`config.mk`:
```
export PLATFORM = ihp-sg13g2
export DESIGN_NAME = memory_dumper
export DESIGN_NICKNAME = d
export VERILOG_FILES = /design/src/rtl/memory_dumper.sv
export SDC_FILE = /design/constraint.sdc
export NUM_CORES = 1
export LEC_CHECK = 0
export BUFFER_PORTS_ARGS = -buffer_cell sg13g2_buf_4
export CORE_ASPECT_RATIO = 1.1
export CORE_MARGIN = 20
export CORE_UTILIZATION = 35
export CTS_BUF_LIST = sg13g2_buf_16
export DETAILED_ROUTE_END_ITERATION = 8
export PLACE_DENSITY_LB_ADDON = 0.05
export SYNTH_ARGS = -nofsm -noshare
export SYNTH_HDL_FRONTEND = slang
export SYNTH_SLANG_ARGS = --single-unit
```
`constraint.sdc`:
```
create_clock -name clock -period 3.1 [get_ports clock]
set_input_delay 0.31 -clock clock [delete_from_list [all_inputs] [get_ports clock]]
set_output_delay 0.31 -clock clock [all_outputs]
set_load 0.1 [all_outputs]
```
`src/rtl/memory_dumper.sv`:
```
// Scans an inclusive, wrap-around address range through a synchronous-read memory
// and streams {address, data} pairs over valid/ready while accumulating an 8-bit checksum.
module memory_dumper #(
  parameter int unsigned RD_LAT = 1
) (
  input  logic       clock,
  input  logic       reset_N,
  input  logic       start,
  input  logic       abort,
  input  logic [7:0] start_adrs,
  input  logic [7:0] end_adrs,
  input  logic [7:0] mm_data,
  output logic [7:0] dm_adrs,
  output logic       dm_active,
  output logic       out_valid,
  input  logic       out_ready,
  output logic [7:0] out_adrs,
  output logic [7:0] out_data,
  output logic       busy,
  output logic       done,
  output logic [7:0] checksum
);

  typedef enum logic [2:0] {
    S_IDLE,
    S_ADDR,
    S_WAIT,
    S_PRESENT,
    S_DONE
  } state_t;

  state_t     state, next_state;
  logic [7:0] end_q;
  logic [1:0] wait_cnt;

  logic handshake;
  logic last_byte;

  assign handshake = (state == S_PRESENT) && out_ready && !abort;
  assign last_byte = (dm_adrs == end_q);

  // NOTE: sequential state uses non-blocking assignments so every register samples pre-edge values.
  always_ff @(posedge clock or negedge reset_N) begin
    if (!reset_N) state <= S_IDLE;
    else          state <= next_state;
  end

  // NOTE: next_state and every output get a default first, so no path can infer a latch.
  always_comb begin
    next_state = state;
    out_valid  = 1'b0;
    dm_active  = 1'b0;
    busy       = 1'b1;
    done       = 1'b0;
    case (state)
      S_IDLE: begin
        busy = 1'b0;
        if (start) next_state = S_ADDR;
      end
      S_ADDR: begin
        dm_active  = 1'b1;
        next_state = S_WAIT;
      end
      S_WAIT: begin
        dm_active = 1'b1;
        if (wait_cnt == 2'd0) next_state = S_PRESENT;
      end
      S_PRESENT: begin
        dm_active = 1'b1;
        out_valid = 1'b1;
        if (out_ready) next_state = last_byte ? S_DONE : S_ADDR;
      end
      S_DONE: begin
        done       = 1'b1;
        next_state = S_IDLE;
      end
      default: next_state = S_IDLE;
    endcase
    // Abort outranks everything, including a same-cycle handshake.
    if (abort && state != S_IDLE) next_state = S_IDLE;
  end

  // NOTE: end_q is a plain register, not a memory, so it is reset along with the rest of the datapath.
  always_ff @(posedge clock or negedge reset_N) begin
    if (!reset_N) begin
      dm_adrs  <= 8'h00;
      end_q    <= 8'h00;
      wait_cnt <= 2'd0;
      out_adrs <= 8'h00;
      out_data <= 8'h00;
      checksum <= 8'h00;
    end else begin
      case (state)
        S_IDLE: begin
          if (start) begin
            dm_adrs  <= start_adrs;
            end_q    <= end_adrs;
            checksum <= 8'h00;
          end
        end
        S_ADDR: begin
          wait_cnt <= 2'(RD_LAT - 1);
        end
        S_WAIT: begin
          if (!abort) begin
            if (wait_cnt == 2'd0) begin
              out_data <= mm_data;
              out_adrs <= dm_adrs;
            end else begin
              wait_cnt <= wait_cnt - 2'd1;
            end
          end
        end
        S_PRESENT: begin
          if (handshake) begin
            checksum <= checksum + out_data;
            if (!last_byte) dm_adrs <= dm_adrs + 8'd1;
          end
        end
        default: ;
      endcase
    end
  end

endmodule
```
==> results_dict.tcl, run 1 <==
set metrics [dict create \
    antennaDiodeCount 0 \
    drt_iter0_drc 106 \
    maxSlewHeadroom_pct 83.7 \
    cts-root-buf "buf_16" \
    clock_latency_ns 0.16 \
    yosys_warnings 1 \
    start_util_pct 37.1 \
    dr.pass1.iters 4 \
    p_per_area_nw_per_um2 597 \
    outcome "finished, final reports clean" \
    syn_to_final_growth_pct 32.7 \
    cts_setup_buffers 0 \
    io_pins 65 \
    clock-skew-final_ns 0.00205 \
    route.detailed.drc 0 \
    finalMaxSlewViolations 0 \
    min_period_over_period_pct 51.9 \
    synth_top_area_share_pct 51.8 \
    utilization_pct 49.2 \
    dp_hpwl_um 6740 \
    ff_latch_area_um2 2200 \
    hold_ws_ns 0.306 \
    gp_congestion 0.524 \
    grt_pass1_wl_um 13400 \
    drv_fanout 0 \
    crit_type "reg -> reg" \
    grt_pass1_vias 1994 \
    synth_cell_types 28 \
    post_cts_resize_count 0 \
    syn_area_per_cell_um2 18.0 \
    layout_common_cells "buf_4, dfrbpq_1, o21ai_1" \
    cts_tree "done" \
    rr_worst_depth 7 \
    setup_viol 0 \
    io_buffers 64 \
    synth_comb_area_leader "compound AO/OA/AOI/OAI gates" \
    die_w_um 145 \
    required_ns 3.14 \
    tns_ns 0 \
    rows 29 \
    hold_viol_final 0 \
    die_y_um 156 \
    synth-seq-cells 45 \
    core-area_um2 11500 \
    crit_fanout 8 \
    yosys.area_share.simple_pct 13.2 \
    rsz0062_at_grt "no" \
    final_common_cell "buf_4" \
    avgRoutedWirePerCell_um 26.2 \
    h-tree-depth 3 \
    clockBufferDepth 2 \
    ir_worst_vdd_uv 5110 \
    yosysSeqAreaShare_pct 51.8 \
    fillCellCount 681 \
    netlist_instances 237 \
    clkSinkCount 45 \
    tightestPinTransition_ns 0.409 \
    finalCriticalPeriod_ns 1.61 \
    grt_max_degree 9 \
    multi_input_area_um2 1870 \
    synth.cell_area_um2 4250 \
    critPathLaunchType "flip-flop" \
    hold_path_class "in -> reg" \
    synth_area_leaders "dfrbpq_1, mux2_1, o21ai_1" \
    num_vias 1875 \
    synth.mux.area_fraction_pct 9.81 \
    grtUsageTotal_pct 5.42 \
    finalWirelength_um 8480 \
    p_leak_nw 403 \
    cts_made_buffers 9 \
    holdPathStages 2 \
    worstSetupEndpointType "flip-flop" \
    synth-xor-area-share_pct 5.12 \
    die-area_um2 22600 \
    antenna_found_initial 0 \
    syn_nets 266 \
    cts.clk_slew.worst_paths_ns 0.02 \
    fmax_ghz 0.621 \
    drt-vias-per-instance 5.80 \
    cap_viol_max_count 0 \
    tapCellCount 0 \
    arrival_ns 1.65 \
    synth.largest_area_cell "dfrbpq_1" \
    grt.overflow.total 0 \
    synth-compound-area-share_pct 15.8 \
    cts_hold_buf 0 \
    drtAntennaViolNets 0 \
    drive_gt1_share_pct 23.5 \
    nNetsFinal 351 \
]
==> per-layer routing <==
layer | wire (µm) | part of all wire (%) | GRT usage, % | up-vias
Metal5 | 0 | 0 | 0 | -
Metal2 | 4520 | 53 | 13.6 | 821
Metal1 | - | - | - | 1036
Metal4 | 68 | 0.80 | 0 | 0
Metal3 | 3880 | 46 | 8.68 | 18
==> area by class of cell <==
type / count / area share (%)
Clock buffer: 9 / 7.23
Clock inverter: 3 / 0.289
Inverter: 13 / 1.29
Multi-Input combinational cell: 169 / 33.1
Sequential cell: 45 / 39.1
Timing Repair Buffer: 84 / 19.0
==> stage by stage <==
stage	cell area, µm²	cells	power [mW]	setup WS [ns]
floorplan	4250	237	2.38	1.53
global placement	5220	311	2.78	1.43
detailed placement	5220	311	2.78	1.38
CTS	5640	323	3.40	1.46
global route	5640	323	3.52	1.28
finish	5640	323	3.37	1.49
==> critical path, cell delays in order, from the launching register on <==
cell and delay (ns):
dfrbpq_1 0.23, inv_2 0.07, nor2_1 0.13, nand2b_1 0.09, nor4_2 0.33, buf_1 0.23, buf_1 0.21, mux2_1 0.20
==> where the power goes <==
part | total [mW] | switching (mW) | internal [mW]
logic | 1.46 | 0.985 | 0.472
clock network | 0.607 | 0.183 | 0.424
registers | 1.30 | 0.177 | 1.13
==> cells by family after synthesis <==
logic type	count (synthesis)
AO/OA/AOI/OAI	66
XOR/XNOR	15
buffers and inverters	23
flip-flops	45
multiplexers	23
AND/OR/NAND/NOR	65
==> worst paths after layout <==
path,to,start,slack (ns)
max,out_adrs[0]$_DFFE_PN0P_,state[1]$_DFFE_PN0P_,1.49
min,state[1]$_DFFE_PN0P_,abort,0.31
max reg2reg,out_adrs[0]$_DFFE_PN0P_,state[1]$_DFFE_PN0P_,1.49
min reg2reg,out_adrs[3]$_DFFE_PN0P_,out_adrs[3]$_DFFE_PN0P_,0.31
max in group asynchronous,out_adrs[0]$_DFFE_PN0P_,reset_N,2.03
min in group asynchronous,wait_cnt[1]$_DFFE_PN0P_,reset_N,0.35
==> Yosys cell counts (all sizes together) <==
cell    number
dfrbpq      45
o21ai       34
mux2        23
nand2       15
nor2        14
a21o        13
inv         13
xor2        11
a21oi       10
buf         10
nor3         9
a22oi        8
or2          8
nand3        5
nor4         5
and2         4
xnor2        4
nor2b        2
a221oi       1
and3         1
nand2b       1
nand4        1
==> sequential cells by signal, summed over array words and instances, names as in the netlist <==
register / flops
out_data: 8
state: 3
checksum: 8
out_adrs: 8
end_q: 8
wait_cnt: 2
dm_adrs: 8
Power figures use the tool's default switching activity.
==> run 2: changes to the inputs <==
- clock period: 3.1 -> 1.6 ns (I/O delays scaled with it)
==> results_dict.tcl, run 2 (synthesis gave the netlist of run 1 again) <==
set metrics [dict create \
    clkSinkCount 45 \
    cts_made_buffers 9 \
    num_vias 1920 \
    clkPwrFrac_pct 17.8 \
    use_metal2_pct 13.8 \
    swShare_pct 39.8 \
    use_metal3_pct 9.01 \
    p_per_area_nw_per_um2 1150 \
    critPathLaunch "out_data[0]$_DFFE_PN0P_" \
    multi_input_area_um2 1870 \
    dp_cells 317 \
    ff_latch_area_um2 2200 \
    io_buffers 64 \
    tightestPinTransition_ns 0.355 \
    fillCellCount 660 \
    outcome "finished, final reports clean" \
    path_delay_family "compound AO/OA/AOI/OAI gates" \
    worst_path_most_repeated_cell "a21o_1" \
    final_cell_area_um2 5690 \
    hold_viol_final 0 \
    io_pins 65 \
    cts_setup_buffers 0 \
    ir_worst_vdd_uv 9160 \
    tapCellCount 0 \
    cts_tree "done" \
    grt_pass1_wl_um 13600 \
    crit_buf_inv 0 \
    finalWirelength_um 8700 \
    r2r_end "checksum[7]$_DFFE_PN0P_" \
    finalMaxSlewViolations 0 \
    cts-root-buf "buf_16" \
    finalCriticalPeriod_ns 1.37 \
    worstSetupEndpointType "flip-flop" \
    min_period_over_period_pct 85.6 \
    use_metal4_pct 0 \
    post_cts_resize_count 0 \
    rsz0062_at_grt "no" \
    grt_max_degree 9 \
    drv_fanout 0 \
    drt-vias-per-instance 5.84 \
    finalPower_mw 6.54 \
    dp_hpwl_um 6990 \
    pre_cts_slack_ns 0.228 \
    avgRoutedWirePerCell_um 26.4 \
    utilization_pct 49.6 \
    crit_type "reg -> reg" \
    rrSetupSlack_ns 0.23 \
    die_w_um 145 \
    layout_common_cells "buf_4, dfrbpq_1, o21ai_1" \
    critPathLaunchType "flip-flop" \
    hold_ws_ns 0.161 \
    internal-power_mw 3.94 \
    grt.overflow.total 0 \
    cts.clk_slew.worst_paths_ns 0.02 \
    crit_slowest_cell "dfrbpq_1" \
    cap_viol_max_count 0 \
    hold_path_class "in -> reg" \
    h-tree-depth 3 \
    crit_fanout 7 \
    clockBufferDepth 2 \
    drt_iter0_drc 86 \
    drtAntennaViolNets 0 \
    antenna_found_initial 0 \
    route.detailed.drc 0 \
    drive_gt1_share_pct 24.0 \
    clock-skew-final_ns 0.00111 \
    gp_congestion 0.539 \
    die_y_um 156 \
    antennaDiodeCount 0 \
    final_common_cell "buf_4" \
    final_cells 329 \
    grt_busiest_layer "Metal2" \
    start_util_pct 37.1 \
    arrival_ns 1.42 \
    critical_path_depth 7 \
    setup_viol 0 \
    worstPathCellList "a21o_1 -> a221oi_1 -> a22oi_1 -> o21ai_1 -> xor2_1 -> a21o_1 -> a21o_1" \
    clock_latency_ns 0.16 \
    timing.final.ws_setup_ns 0.230 \
    tns_ns 0 \
    netSwitchingPower_mw 2.61 \
    max_stage_delay_ns 0.22 \
    regToRegStartpoint "out_data[0]$_DFFE_PN0P_" \
    die-area_um2 22600 \
    dr.pass1.iters 4 \
    core-area_um2 11500 \
    grt_pass1_vias 1982 \
    place_area_um2 5270 \
    p_comb_share_pct 44.1 \
    p_seq_share_pct 38.0 \
    cts_hold_buf 0 \
    nNetsFinal 357 \
    maxSlewHeadroom_pct 85.8 \
    syn_to_final_growth_pct 33.8 \
    rr_worst_depth 7 \
    required_ns 1.65 \
    fmax_ghz 0.730 \
    grtUsageTotal_pct 5.54 \
    rows 29 \
    p_leak_nw 403 \
    critPathCapture "checksum[7]$_DFFE_PN0P_" \
]
-- run 2: layout make-up --
type                            count  share of cell area [%]
Multi-Input combinational cell    169                    32.8
Inverter                           13                    1.27
Clock inverter                      3                   0.287
Clock buffer                        9                    7.17
Sequential cell                    45                    38.7
Timing Repair Buffer               90                    19.7
-- run 2: worst min-delay path by stage --
stage                                 start                       to  depth (start not counted)
finish                                abort     state[1]$_DFFE_PN0P_                          2
global route                          abort     state[1]$_DFFE_PN0P_                          2
CTS                              mm_data[5]  out_data[5]$_DFFE_PN0P_                          3
detailed placement  wait_cnt[1]$_DFFE_PN0P_  wait_cnt[1]$_DFFE_PN0P_                          2
global placement    wait_cnt[1]$_DFFE_PN0P_  wait_cnt[1]$_DFFE_PN0P_                          2
floorplan                             abort     state[1]$_DFFE_PN0P_                          1
-- run 2: power groups by stage --
stage,clock (mW),combinational (mW),sequential [mW]
final,1.17,2.89,2.49
after global routing,1.24,3.04,2.56
after CTS,1.20,2.92,2.51
after detailed placement,0,2.91,2.52
after global placement,0,2.90,2.51
after floorplan,0,0.954,3.65
-- run 2: worst register-to-register path, delay by kind of cell (launching register included) --
kind	cells	stage delay, ns
AO/OA/AOI/OAI	6	0.90
XOR/XNOR	1	0.14
flip-flops	1	0.22
-- run 2: routing by layer --
metal	vias up	wire length, µm
Metal4	2	40
Metal1	1055	-
Metal5	-	13
Metal3	12	4140
Metal2	851	4510
